## src/rtl/data_ram_arbiter.sv

```systemverilog
`default_nettype none
// +--------------------------------------------------------------------------+
// | Module   : data_ram_arbiter                                              |
// | Purpose  : Arbitrates CPU and debug ports onto a 1R1W data RAM, with     |
// |            independent read/write channels and write-first read bypass.  |
// |            Define DATA_ARB_STARVE_EN to enable debug anti-starvation.    |
// | Revision : 1.0  initial release                                          |
// +--------------------------------------------------------------------------+
module data_ram_arbiter #(
  parameter int STARVE_MAX = 8
) (
  input  logic        clk,
  input  logic        rst_n,
  // CPU port
  input  logic        c_req,
  input  logic        c_we,
  input  logic [9:0]  c_adr,
  input  logic [31:0] c_wdata,
  input  logic [3:0]  c_be,
  output logic        c_gnt,
  output logic        c_rvalid,
  output logic [31:0] c_rdata,
  // debug / loader port
  input  logic        d_req,
  input  logic        d_we,
  input  logic [9:0]  d_adr,
  input  logic [31:0] d_wdata,
  input  logic [3:0]  d_be,
  output logic        d_gnt,
  output logic        d_rvalid,
  output logic [31:0] d_rdata,
  // data RAM
  output logic [9:0]  ram_radr,
  input  logic [31:0] ram_rdata,
  output logic [9:0]  ram_wadr,
  output logic [31:0] ram_wdata,
  output logic [3:0]  ram_wen
);

  if (STARVE_MAX < 1 || STARVE_MAX > 15) begin : g_starve_max_range
    $error("data_ram_arbiter: STARVE_MAX must be within 1..15");
  end

  logic        r_run;
  logic        w_c_rd;
  logic        w_d_rd;
  logic        w_c_wr;
  logic        w_d_wr;
  logic        w_rd_d_prio;
  logic        w_wr_d_prio;
  logic        w_c_rgnt;
  logic        w_d_rgnt;
  logic        w_c_wgnt;
  logic        w_d_wgnt;
  logic        r_c_rvalid;
  logic        r_d_rvalid;
  logic [3:0]  r_byp_be;
  logic [31:0] r_byp_data;
  logic [31:0] w_rdata;

  // Grants stay off until the first edge after reset release, so no read can
  // be launched in the partial cycle in which rst_n deasserts.
  always_ff @(posedge clk or negedge rst_n) begin
    if (!rst_n) begin
      r_run <= 1'b0;
    end else begin
      r_run <= 1'b1;
    end
  end

  assign w_c_rd = r_run & c_req & ~c_we;
  assign w_d_rd = r_run & d_req & ~d_we;
  assign w_c_wr = r_run & c_req &  c_we;
  assign w_d_wr = r_run & d_req &  d_we;

`ifdef DATA_ARB_STARVE_EN
  localparam logic [3:0] C_STARVE_MAX = 4'(STARVE_MAX);

  logic [3:0] r_rd_starve;
  logic [3:0] r_wr_starve;

  assign w_rd_d_prio = (r_rd_starve == C_STARVE_MAX);
  assign w_wr_d_prio = (r_wr_starve == C_STARVE_MAX);

  always_ff @(posedge clk or negedge rst_n) begin
    if (!rst_n) begin
      r_rd_starve <= 4'd0;
      r_wr_starve <= 4'd0;
    end else begin
      if (w_d_rgnt) begin
        r_rd_starve <= 4'd0;
      end else if (w_d_rd && (r_rd_starve < C_STARVE_MAX)) begin
        r_rd_starve <= r_rd_starve + 4'd1;
      end
      if (w_d_wgnt) begin
        r_wr_starve <= 4'd0;
      end else if (w_d_wr && (r_wr_starve < C_STARVE_MAX)) begin
        r_wr_starve <= r_wr_starve + 4'd1;
      end
    end
  end
`else
  assign w_rd_d_prio = 1'b0;
  assign w_wr_d_prio = 1'b0;
`endif

  // Debug wins a channel only when uncontested or when it has starved.
  assign w_d_rgnt = w_d_rd & (~w_c_rd | w_rd_d_prio);
  assign w_c_rgnt = w_c_rd & ~w_d_rgnt;
  assign w_d_wgnt = w_d_wr & (~w_c_wr | w_wr_d_prio);
  assign w_c_wgnt = w_c_wr & ~w_d_wgnt;

  assign c_gnt = w_c_rgnt | w_c_wgnt;
  assign d_gnt = w_d_rgnt | w_d_wgnt;

  always_comb begin
    ram_radr = 10'd0;
    if (w_c_rgnt) begin
      ram_radr = c_adr;
    end else if (w_d_rgnt) begin
      ram_radr = d_adr;
    end
  end

  always_comb begin
    ram_wadr  = 10'd0;
    ram_wdata = 32'd0;
    ram_wen   = 4'b0000;
    if (w_c_wgnt) begin
      ram_wadr  = c_adr;
      ram_wdata = c_wdata;
      ram_wen   = c_be;
    end else if (w_d_wgnt) begin
      ram_wadr  = d_adr;
      ram_wdata = d_wdata;
      ram_wen   = d_be;
    end
  end

  // The RAM returns pre-write data on a same-address collision, so the
  // written bytes are captured here and merged over ram_rdata next cycle.
  always_ff @(posedge clk or negedge rst_n) begin
    if (!rst_n) begin
      r_c_rvalid <= 1'b0;
      r_d_rvalid <= 1'b0;
      r_byp_be   <= 4'b0000;
      r_byp_data <= 32'd0;
    end else begin
      r_c_rvalid <= w_c_rgnt;
      r_d_rvalid <= w_d_rgnt;
      r_byp_data <= ram_wdata;
      if ((w_c_rgnt | w_d_rgnt) && (ram_radr == ram_wadr)) begin
        r_byp_be <= ram_wen;
      end else begin
        r_byp_be <= 4'b0000;
      end
    end
  end

  always_comb begin
    w_rdata = ram_rdata;
    for (int i = 0; i < 4; i++) begin
      if (r_byp_be[i]) begin
        w_rdata[8*i +: 8] = r_byp_data[8*i +: 8];
      end
    end
  end

  assign c_rvalid = r_c_rvalid;
  assign d_rvalid = r_d_rvalid;
  assign c_rdata  = w_rdata;
  assign d_rdata  = w_rdata;

endmodule
`default_nettype wire

```

## config.mk

```make
export PLATFORM = asap7
export DESIGN_NAME = data_ram_arbiter
export DESIGN_NICKNAME = d
export VERILOG_FILES = /design/src/rtl/data_ram_arbiter.sv
export SDC_FILE = /design/constraint.sdc
export NUM_CORES = 1
export LEC_CHECK = 0
export ABC_AREA = 1
export BUFFER_PORTS_ARGS = -buffer_cell BUFx2_ASAP7_75t_R
export CORE_UTILIZATION = 40
export CORNER = WC
export CTS_BUF_LIST = BUFx4_ASAP7_75t_R
export DETAILED_ROUTE_END_ITERATION = 7
export PLACE_DENSITY = 0.84
export SLEW_MARGIN = 20
export SYNTH_ARGS = -nofsm -noshare
export SYNTH_HDL_FRONTEND = slang
export SYNTH_SLANG_ARGS = --single-unit
```

## constraint.sdc

```tcl
# times in ps, capacitances in fF
create_clock -name clk -period 690 [get_ports clk]
set_input_delay 172.5 -clock clk [delete_from_list [all_inputs] [get_ports clk]]
set_output_delay 172.5 -clock clk [all_outputs]
set_load 5 [all_outputs]
```

Word level (Yosys, flattened, before mapping)
Cells that the tools add are included.

word-level totals
  bits in registers = 39
  input bits = 130
  output and inout port bits = 124
  word-level logic and storage cells = 39

operators by class
  equal/unequal tests = 1
  mux-type cells = 13
  bitwise gates (word level) = 19
  reductions and logical operators = 1

operators by type and width
  cell                count
  32-bit two-way mux  2
  10-bit two-way mux  4
  8-bit two-way mux   4
  4-bit two-way mux   3
  1-bit bitwise AND   10
  10-bit == test      1
  1-bit NOT           6
  1-bit OR            3
  1-bit logical AND   1

Depth between registers and ports, before layout
Gate-level depths: netlist of run 1.

  depth in word-level cells = 10
  gate-level depth with buffers = 12
  gate-level depth less buffers = 10

Least setup slack after synthesis of run 1
Ideal clock, no wire load.

  path type = input port to output port
  start = input port c_we
  end = output port ram_wdata[22]
  arrival = 458.1 ps
  path slack = 59.4 ps
  stages on the path = 8
  buffers on the path = 4
  cells stage by stage = BUFx12f INVx2 NOR3x2 NOR2x1 BUFx3 BUFx2 AO32x1 BUFx2

on the way
  longest elaborated chain between the ends = 6
  elaborated cells between the ends (all ways) = 7
  those cells by class = mux: 2; bitwise: 5

RTL lines
  item                    line  RTL
  start, declared         16    input logic c_we,
  1-bit bitwise AND (*)   73    assign w_c_wr = r_run & c_req & c_we;
  1-bit NOT               110   assign w_d_wgnt = w_d_wr & (~w_c_wr | w_wr_d_prio);
  1-bit bitwise AND       110
  1-bit NOT               111   assign w_c_wgnt = w_c_wr & ~w_d_wgnt;
  1-bit bitwise AND       111
  32-bit two-way mux (*)  129   if (w_c_wgnt) begin
  end, declared           36    output logic [31:0] ram_wdata,

Mark *: on every way between the ends. The rest lies on a longest branch, timed or not.

Worst setup path in the final report of run 1
  start = input port c_we
  end = output port ram_wen[1]

on the way
  longest elaborated chain between the ends = 6
  elaborated cells between the ends (all ways) = 7
  those cells by class = mux: 2; bitwise: 5

RTL lines
  item                   line  RTL
  1-bit bitwise AND (*)  73
  1-bit NOT              110
  1-bit bitwise AND      110
  1-bit NOT              111
  1-bit bitwise AND      111
  4-bit two-way mux (*)  129
  end, declared          37    output logic [3:0] ram_wen

Marks and branches as above.

==> results.py, run 1 <==
metrics = {
    "run_status": {
        "status": "finished, final reports clean",
    },
    "clock_network": {
        "cts_buffers": 5,
        "tritoncts": "done",
        "h-tree-depth": 2,
        "cts.sinks": 39,
        "clock_path_buffers": 2,
        "cts-root-buf": "BUFx4",
        "cts_resized": 0,
        "clk_pin_slew_worst_paths_ps": 35,
        "cts_setup_buffers": 0,
        "cts_hold_buffers": 0,
        "clock_latency_ps": 78,
    },
    "routing": {
        "wl_mm": 1.249,
        "dr.pass1.iters": 2,
        "drc": 0,
        "drtIter0Drc": 62,
        "wire_per_inst_um": 1.958,
        "antenna_left": 0,
        "vias": 3940,
        "vias_per_cell": 6.176,
    },
    "sta": {
        "max_slew_margin": 0.3458,
        "worst_pin_slew_ps": 209.3,
        "fmax_mhz": 1555,
        "hold_violations": 0,
        "skew_ps": 3.926,
        "drv_slew": 0,
        "finalSetupTns_ps": 0,
        "holdWs_ps": 112.4,
        "rsz0062_at_grt": "false",
        "fin_crit_sh": 0.9323,
        "setup_viol": 0,
        "fin_crit_ps": 643.3,
    },
    "finish": {
        "synthToLayoutAreaGrowth_pct": 38.09,
        "drive_gt1_frac": 0.5142,
        "n_fill_cell": 555,
        "num-nets-final": 691,
        "n_antenna_cell": 0,
    },
    "synthesis": {
        "ys_top_cells_by_area": "DFFASRHQNx1, BUFx2, AO32x1",
        "syn_area_per_cell_um2": 0.1259,
        "synth_commonest_cells": "BUFx2, NOR2x1, DFFASRHQNx1",
        "yosysWarnings": 1,
        "synth_top_area_frac": 0.3403,
        "yosys.area.top_type": "DFFASRHQNx1",
        "postSynthCellCount": 345,
        "synth_cell_types": 25,
        "synth_area_um2": 43.45,
        "async_flop_share": 1.000,
        "ys_seq_elements": 39,
        "synth_top_flop_cell": "DFFASRHQNx1",
        "ys_seq_area_frac": 0.3403,
        "yosysMostFrequentCell": "BUFx2",
    },
    "global_route": {
        "m4_usage": 0.05105,
        "use_m2": 0.1784,
        "grt_usage": 0.09430,
        "grt.m3_usage": 0.1803,
        "grt-busiest-layer": "M3",
        "grt_first_pass_wirelength_mm": 1.872,
        "grt_overflow": 0,
        "grt_max_degree": 42,
        "grt_pass1_vias": 4041,
    },
    "floorplan": {
        "dieHeight_um": 12.42,
        "rows": 38,
        "die_area_um2": 154.3,
        "start_util": 0.4084,
        "core_um2": 106.4,
        "ios": 254,
        "die_w_um": 12.42,
    },
    "placement": {
        "place.gp.congestion": 0.5648,
        "hpwl_mm": 1.080,
        "io_buffers": 253,
    },
    "power_and_ir_drop": {
        "p_leak_nw": 624.2,
        "peakVddDrop_mv": 1.019,
        "p_per_area_nw_per_um2": 2047,
    },
    "critical_path": {
        "r2r-start": "r_run$_DFF_PN0_",
        "required_ps": 518,
        "critPathLaunchType": "input port",
        "critPathArrivalTime_ps": 471,
        "crit_start": "c_we",
        "r2r.worst_path.cells": 11,
        "crit_path_max_fanout": 41,
        "cp-end-kind": "output port",
        "path_class": "in2out",
    },
    "run": {
        "cap_violations": 0,
    },
    "worst_hold_path": {
        "worstHoldPathType": "in2async",
    },
}
[kinds of logic (layout without fill, tap and decap cells)]
group,count (synthesis),count (layout),share of synthesized area
other cells,1,40,0.001007
simple gates,83,83,0.2077
buf+inv,126,304,0.2077
compound gates,90,90,0.2208
flops,39,39,0.3403
xor+xnor,6,6,0.02248
[critical path, cell delays in order]
cell	delay [ps]
BUFx2	43
INVx2	33
NOR3x2	22
NOR2x1	18
BUFx5	60
AO32x1	67
BUFx2	46
[per-layer routing]
layer  routed length (um)  vias to the layer above
M6                      0                        0
M2                    364                     1947
M3                    548                      375
M1                      -                     1480
M7                      0                        -
M5                    137                        0
M4                    199                      138
[state kept, by name, indices dropped and copies added, names as in the netlist]
name / flops
r_run: 1
r_byp_be: 4
d_rvalid: 1
c_rvalid: 1
r_byp_data: 32
[cells in the final DEF (no fill, tap or decap)]
master       count
INVx3            1
NOR2x2           3
NOR3x1           7
XOR2x2           3
INVx8            2
BUFx5            1
TIEHIx1         40
NAND3x1          4
AOI22x1          4
XNOR2x2          2
BUFx2          261
BUFx6f           1
NOR3x2           2
INVx2            3
BUFx4            5
INVx1           30
AND4x2           2
DFFASRHQNx1     39
AO32x1          36
AO21x1          35
AOI21x1          6
NAND3x2          1
NAND2x2          2
OAI21x1          9
NOR2x1          45
XOR2x1           1
NAND2x1         17
[layout make-up]
class	count	area, um^2	share of cell area
multi-input cells	179	19.60	0.3266
tie cells	40	1.750	0.02916
inverters	33	1.662	0.02770
flip-flops and latches	39	14.78	0.2464
repair buffers	263	19.29	0.3215
clock inverters	3	0.1895	0.003159
well taps	76	2.216	0.03694
clock buffers	5	0.5103	0.008505
[power breakdown]
group	switching (mW)	internal, mW	leakage (nW)
logic	0.0357	0.0219	537
clock network	0.0168	0.0113	10.7
registers	0.00113	0.0353	76.3
total	0.0537	0.0685	624
[through the flow]
stage | std cells | cell area [um^2] | setup slack, ps | total power [mW] | util
after floorplan | 384 | 45.15 | 59.43 | 0.07816 | -
after global placement | 629 | 59.15 | 54.21 | 0.09493 | 0.5561
final | 638 | 60.00 | 46.72 | 0.1228 | 0.5640
after CTS | 637 | 59.85 | 6.408 | 0.1236 | 0.5626
after global routing | 638 | 60.00 | 30.79 | 0.1275 | 0.5640
after detailed placement | 629 | 59.15 | 48.99 | 0.09556 | 0.5561
[path summary, 6_finish.rpt]
kind / endpoint / slack [ps]
worst max-delay path: ram_wen[1] / 47
worst min-delay path: r_byp_data[12]$_DFF_PN0_ / 112
worst max register to register: r_byp_be[0]$_DFF_PN0_ / 219
worst min register to register: c_rvalid$_DFF_PN0_ / 133
max in group asynchronous: r_byp_be[2]$_DFF_PN0_ / 432
min in group clk: r_byp_data[25]$_DFF_PN0_ / 120
(Power assumes the default switching activity.)
==> inputs of run 2 (changes only) <==
- CORE_ASPECT_RATIO: unset -> 2
- CORE_MARGIN: unset -> 1
- SKIP_CTS_REPAIR_TIMING: unset -> 1
==> run 2 against run 1 <==
Compared with the run above: global-route usage up 0.071 points; critical path depth unchanged; maximum frequency down 1.3%; worst setup slack worse by 8.5 ps; cell count up 5.2%.
==> results.py, run 2 (synthesized netlist as in run 1, its figures left out) <==
metrics = {
    "critical_path": {
        "cp-end-kind": "output port",
        "path_class": "in2out",
        "reg2reg_slack_ps": 207,
        "required_ps": 518,
        "crit_path_max_fanout": 23,
        "critPathLaunchType": "input port",
        "critPathArrivalTime_ps": 479,
        "r2r.worst_path.cells": 12,
        "r2r_end": "r_byp_be[2]$_DFF_PN0_",
        "r2r-start": "r_run$_DFF_PN0_",
    },
    "finish": {
        "n_antenna_cell": 0,
        "layout.area.seq_um2": 14.78,
        "synthToLayoutAreaGrowth_pct": 40.30,
        "num-nets-final": 693,
        "multi_input_area_um2": 19.60,
        "final_common_cell": "BUFx2",
        "top_regs": "r_byp_data (32), r_byp_be (4)",
        "final_cell_mix": "BUFx2, NOR2x1, TIEHIx1",
        "max_flop_register": "r_byp_data",
        "largest_register_ffs": 32,
        "n_fill_cell": 586,
        "drive_gt1_frac": 0.5151,
        "fin_area_um2": 60.96,
        "final_cell_count_no_fill": 671,
    },
    "clock_network": {
        "clock_latency_ps": 78,
        "tritoncts": "done",
        "h-tree-depth": 2,
        "cts.sinks": 39,
        "cts_buffers": 5,
        "cts-root-buf": "BUFx4",
        "clk_pin_slew_worst_paths_ps": 35,
        "clock_path_buffers": 2,
    },
    "floorplan": {
        "dieHeight_um": 16.74,
        "core_um2": 106.3,
        "die_area_um2": 156.8,
        "ios": 254,
        "start_util": 0.4088,
        "rows": 54,
        "die_w_um": 9.369,
    },
    "sta": {
        "rsz0062_at_grt": "false",
        "fin_crit_ps": 651.8,
        "drv_slew": 0,
        "skew_ps": 3.357,
        "fin_crit_sh": 0.9446,
        "hold_violations": 0,
        "holdWs_ps": 115.3,
        "worst_pin_slew_ps": 212.9,
        "setup_viol": 0,
        "max_slew_margin": 0.3348,
        "fmax_mhz": 1534,
    },
    "routing": {
        "vias_per_cell": 5.861,
        "drc": 0,
        "antenna_left": 0,
        "wire_per_inst_um": 1.878,
        "vias": 3933,
        "dr.pass1.iters": 3,
        "drtIter0Drc": 71,
        "wl_mm": 1.260,
    },
    "power_and_ir_drop": {
        "p_per_area_nw_per_um2": 1997,
        "p_leak_nw": 623.4,
        "peakVddDrop_mv": 0.7658,
        "power.total_mw": 0.1218,
    },
    "worst_hold_path": {
        "worstHoldPathType": "in2async",
    },
    "global_route": {
        "grt_pass1_vias": 3941,
        "grt_first_pass_wirelength_mm": 1.907,
        "grt_overflow": 0,
        "grt_usage": 0.09502,
        "grt_max_degree": 24,
    },
    "placement": {
        "place_area_um2": 60.19,
        "io_buffers": 253,
        "placedCellCount": 663,
        "hpwl_mm": 1.098,
        "place.gp.congestion": 0.6094,
    },
    "run_status": {
        "status": "finished, final reports clean",
    },
    "run": {
        "cap_violations": 0,
    },
}
## run 2: cell types whose count changed in the layout (fill, tap and decap cells not counted), sizes merged
cell,before,now
INV,36,35
BUF,268,270
## run 2: worst max path at each step
stage               startpoint             to  slack, ps  depth (start not counted)
2_1_floorplan             c_we  ram_wdata[22]         59                          8
3_5_place_dp              c_we  ram_wdata[21]         36                          7
6_report                 c_req  ram_wdata[19]         38                          7
4_1_cts        r_run$_DFF_PN0_     ram_wen[0]       -0.7                          6
5_1_grt                  c_req  ram_wdata[21]         27                          7
3_3_place_gp              c_we  ram_wdata[23]         43                          7
## run 2: layout make-up
| cell class | count | share of cell area |
|---|---|---|
| Multi-Input combinational cell | 179 | 0.3215 |
| Timing Repair Buffer | 265 | 0.3181 |
| Sequential cell | 39 | 0.2425 |
| Tap cell | 108 | 0.05166 |
| Tie cell | 40 | 0.02870 |
| Inverter | 33 | 0.02727 |
| Clock buffer | 5 | 0.008371 |
| Clock inverter | 2 | 0.001913 |
## run 2: per-stage QoR
| step | TNS [ps] | setup slack, ps | utilization |
|---|---|---|---|
| floorplan | 0 | 59.43 | - |
| global placement | 0 | 43.45 | 0.5663 |
| detailed placement | 0 | 35.75 | 0.5663 |
| CTS | -0.7369 | -0.7369 | 0.5722 |
| global route | 0 | 27.12 | 0.5735 |
| finish | 0 | 38.21 | 0.5735 |
## run 2: per-layer routing
layer / wire length [um] / up-vias / share of wire / global-route usage
M7: 0 / - / 0 / 0
M6: 0 / 0 / 0 / 0
M5: 55 / 2 / 0.044 / 0.02844
M4: 282 / 69 / 0.22 / 0.07859
M3: 554 / 403 / 0.44 / 0.1863
M2: 368 / 1977 / 0.29 / 0.1759
M1: - / 1482 / - / -
## run 2: worst max-delay path: stages
cell and delay (ps):
BUFx2 51, INVx8 22, NOR3x2 22, NOR2x1 21
BUFx2 64, AO32x1 71, BUFx2 46
## run 2: power by group
| group | leakage [nW] | total [mW] | switching [mW] | internal (mW) |
|---|---|---|---|---|
| sequential | 76.3 | 0.0365 | 0.00113 | 0.0353 |
| combinational | 537 | 0.0583 | 0.0358 | 0.0220 |
| clock | 9.67 | 0.0270 | 0.0161 | 0.0109 |
==> inputs of run 3 (changes only) <==
- ABC_AREA: 1 -> 0
- CTS_CLUSTER_DIAMETER: unset -> 10
- HOLD_SLACK_MARGIN: unset -> 8.0
- PLACE_DENSITY: 0.84 -> 0.83
==> run 3 against run 2 <==
Compared with the run above: first-iteration DRC count is 7.0% higher; combinational power is 0.9% lower; worst setup slack worse by 2.6 ps; register-to-register slack worse by 54 ps; die area is 3.0% higher; utilization is 2.1 points lower; non-clock buffer count is 8 lower; final area is 0.26% higher; critical endpoint is now ram_wdata[26].
==> results.py, run 3 <==
metrics = {
    "clock_network": {
        "tritoncts": "done",
        "cts_buffers": 5,
        "cts.sinks": 39,
        "clock_latency_ps": 80,
        "cts-root-buf": "BUFx4",
        "clk_pin_slew_worst_paths_ps": 36,
        "h-tree-depth": 2,
        "clock_path_buffers": 2,
    },
    "placement": {
        "io_buffers": 253,
        "hpwl_mm": 1.171,
        "place.gp.congestion": 0.5864,
        "place_area_um2": 60.36,
        "place_worst_setup_slack_ps": 31.55,
        "placedCellCount": 656,
    },
    "routing": {
        "dr.pass1.iters": 4,
        "drtIter0Drc": 76,
        "vias": 4289,
        "m4_length_um": 176,
        "antenna_left": 0,
        "wire_per_inst_um": 2.092,
        "vias_per_cell": 6.459,
        "wl_m2_um": 371,
        "wl_mm": 1.389,
        "drc": 0,
        "wl_m3_um": 699,
    },
    "power_and_ir_drop": {
        "p_per_area_nw_per_um2": 2035,
        "peakVddDrop_mv": 0.7819,
        "p_leak_nw": 631.1,
    },
    "critical_path": {
        "path_class": "in2out",
        "r2r_end": "r_byp_be[0]$_DFF_PN0_",
        "r2r-start": "r_run$_DFF_PN0_",
        "cp-end-kind": "output port",
        "r2r.worst_path.cells": 6,
        "crit_start": "c_we",
        "required_ps": 518,
        "crit_path_max_fanout": 41,
        "critPathLaunchType": "input port",
        "reg2reg_slack_ps": 153,
        "critPathArrivalTime_ps": 482,
    },
    "sta": {
        "rsz0062_at_grt": "false",
        "setup_viol": 0,
        "finalSetupTns_ps": 0,
        "fmax_mhz": 1528,
        "hold_violations": 0,
        "max_slew_margin": 0.3485,
        "holdWs_ps": 114.7,
        "worst_pin_slew_ps": 208.5,
        "fin_crit_sh": 0.9484,
        "fin_crit_ps": 654.4,
        "drv_slew": 0,
        "setup_ws_ps": 35.59,
        "skew_ps": 6.016,
    },
    "finish": {
        "synthToLayoutAreaGrowth_pct": 35.75,
        "top_regs": "r_byp_data (32), r_byp_be (4)",
        "final_cell_count_no_fill": 664,
        "n_antenna_cell": 0,
        "fin_area_um2": 61.12,
        "largest_register_ffs": 32,
        "final_common_cell": "BUFx2",
        "drive_gt1_frac": 0.5975,
        "max_flop_register": "r_byp_data",
        "num-nets-final": 683,
        "final_cell_mix": "BUFx2, AO32x1, NAND2x1, TIEHIx1, DFFASRHQNx1",
    },
    "synthesis": {
        "synth_top_area_frac": 0.3284,
        "yosys.area.top_type": "DFFASRHQNx1",
        "ys_top_cells_by_area": "DFFASRHQNx1, BUFx2, AO32x1",
        "synth_top_flop_cell": "DFFASRHQNx1",
        "synth_area_um2": 45.02,
        "async_flop_share": 1.000,
        "syn_area_per_cell_um2": 0.1251,
        "synth_commonest_cells": "BUFx2, AO32x1, NAND2x1",
        "yosysWarnings": 1,
        "ys_seq_elements": 39,
        "yosysMostFrequentCell": "BUFx2",
        "postSynthCellCount": 360,
        "synth_cell_types": 38,
        "ys_seq_area_frac": 0.3284,
    },
    "global_route": {
        "grt_pass1_vias": 4304,
        "grt_usage": 0.09954,
        "grt_max_degree": 51,
        "grt_overflow": 0,
        "grt_first_pass_wirelength_mm": 2.041,
    },
    "floorplan": {
        "core_um2": 110.7,
        "die_w_um": 9.501,
        "start_util": 0.4069,
        "dieHeight_um": 17.00,
        "ios": 254,
        "rows": 55,
        "die_area_um2": 161.5,
    },
    "run_status": {
        "status": "finished, final reports clean",
    },
    "worst_hold_path": {
        "worstHoldPathType": "in2async",
    },
    "run": {
        "cap_violations": 0,
    },
}
==> run 3: critical path: stages <==
cell and delay, ps:
BUFx2 48, AND2x4 47, NOR3x1 27, BUFx6f 59
AO32x1 66, BUFx2 50
==> run 3: area by class of cell <==
cell class / count / area (um^2)
sequential: 39 / 14.78
clock buffer: 6 / 0.6124
clock inverter: 2 / 0.1458
fill: 593 / 49.54
inverter: 26 / 1.210
tap: 110 / 3.208
multi-input combinational: 184 / 20.53
tie: 40 / 1.750
timing repair buffer: 257 / 18.88
==> run 3: cell families (layout without fill, tap and decap cells) <==
| group | after synthesis | after routing | share of synthesized area |
|---|---|---|---|
| XOR/XNOR | 4 | 4 | 0.01490 |
| flip-flops | 39 | 39 | 0.3284 |
| buffers and inverters | 136 | 291 | 0.2147 |
| AO/OA/AOI/OAI | 109 | 109 | 0.2850 |
| other | 1 | 40 | 0.0009715 |
| AND/OR/NAND/NOR | 71 | 71 | 0.1561 |
==> run 3: routing by layer <==
| layer | global-route usage | part of all wire |
|---|---|---|
| M7 | 0 | 0 |
| M6 | 0 | 0 |
| M5 | 0.05957 | 0.10 |
| M4 | 0.03924 | 0.13 |
| M3 | 0.2152 | 0.50 |
| M2 | 0.1718 | 0.27 |
==> run 3: stage by stage <==
stage	power [mW]	utilization
2_1_floorplan	0.07797	-
3_3_place_gp	0.09401	0.5455
3_5_place_dp	0.09468	0.5455
4_1_cts	0.1250	0.5523
5_1_grt	0.1286	0.5523
6_report	0.1244	0.5523
==> run 3: worst max path at each step <==
| stage | depth (start not counted) | slack [ps] | end |
|---|---|---|---|
| floorplan | 7 | 15 | ram_wdata[27] |
| global placement | 8 | 43 | r_byp_be[0]$_DFF_PN0_ |
| detailed placement | 8 | 32 | r_byp_be[1]$_DFF_PN0_ |
| CTS | 4 | 39 | ram_radr[4] |
| global route | 4 | 18 | ram_wdata[31] |
| finish | 6 | 36 | ram_wdata[26] |
==> run 3: where the power goes <==
group	internal [mW]	switching, mW	total [mW]
sequential	0.0349	0.00119	0.0362
combinational	0.0232	0.0341	0.0578
clock	0.0132	0.0172	0.0304
total	0.0713	0.0525	0.124
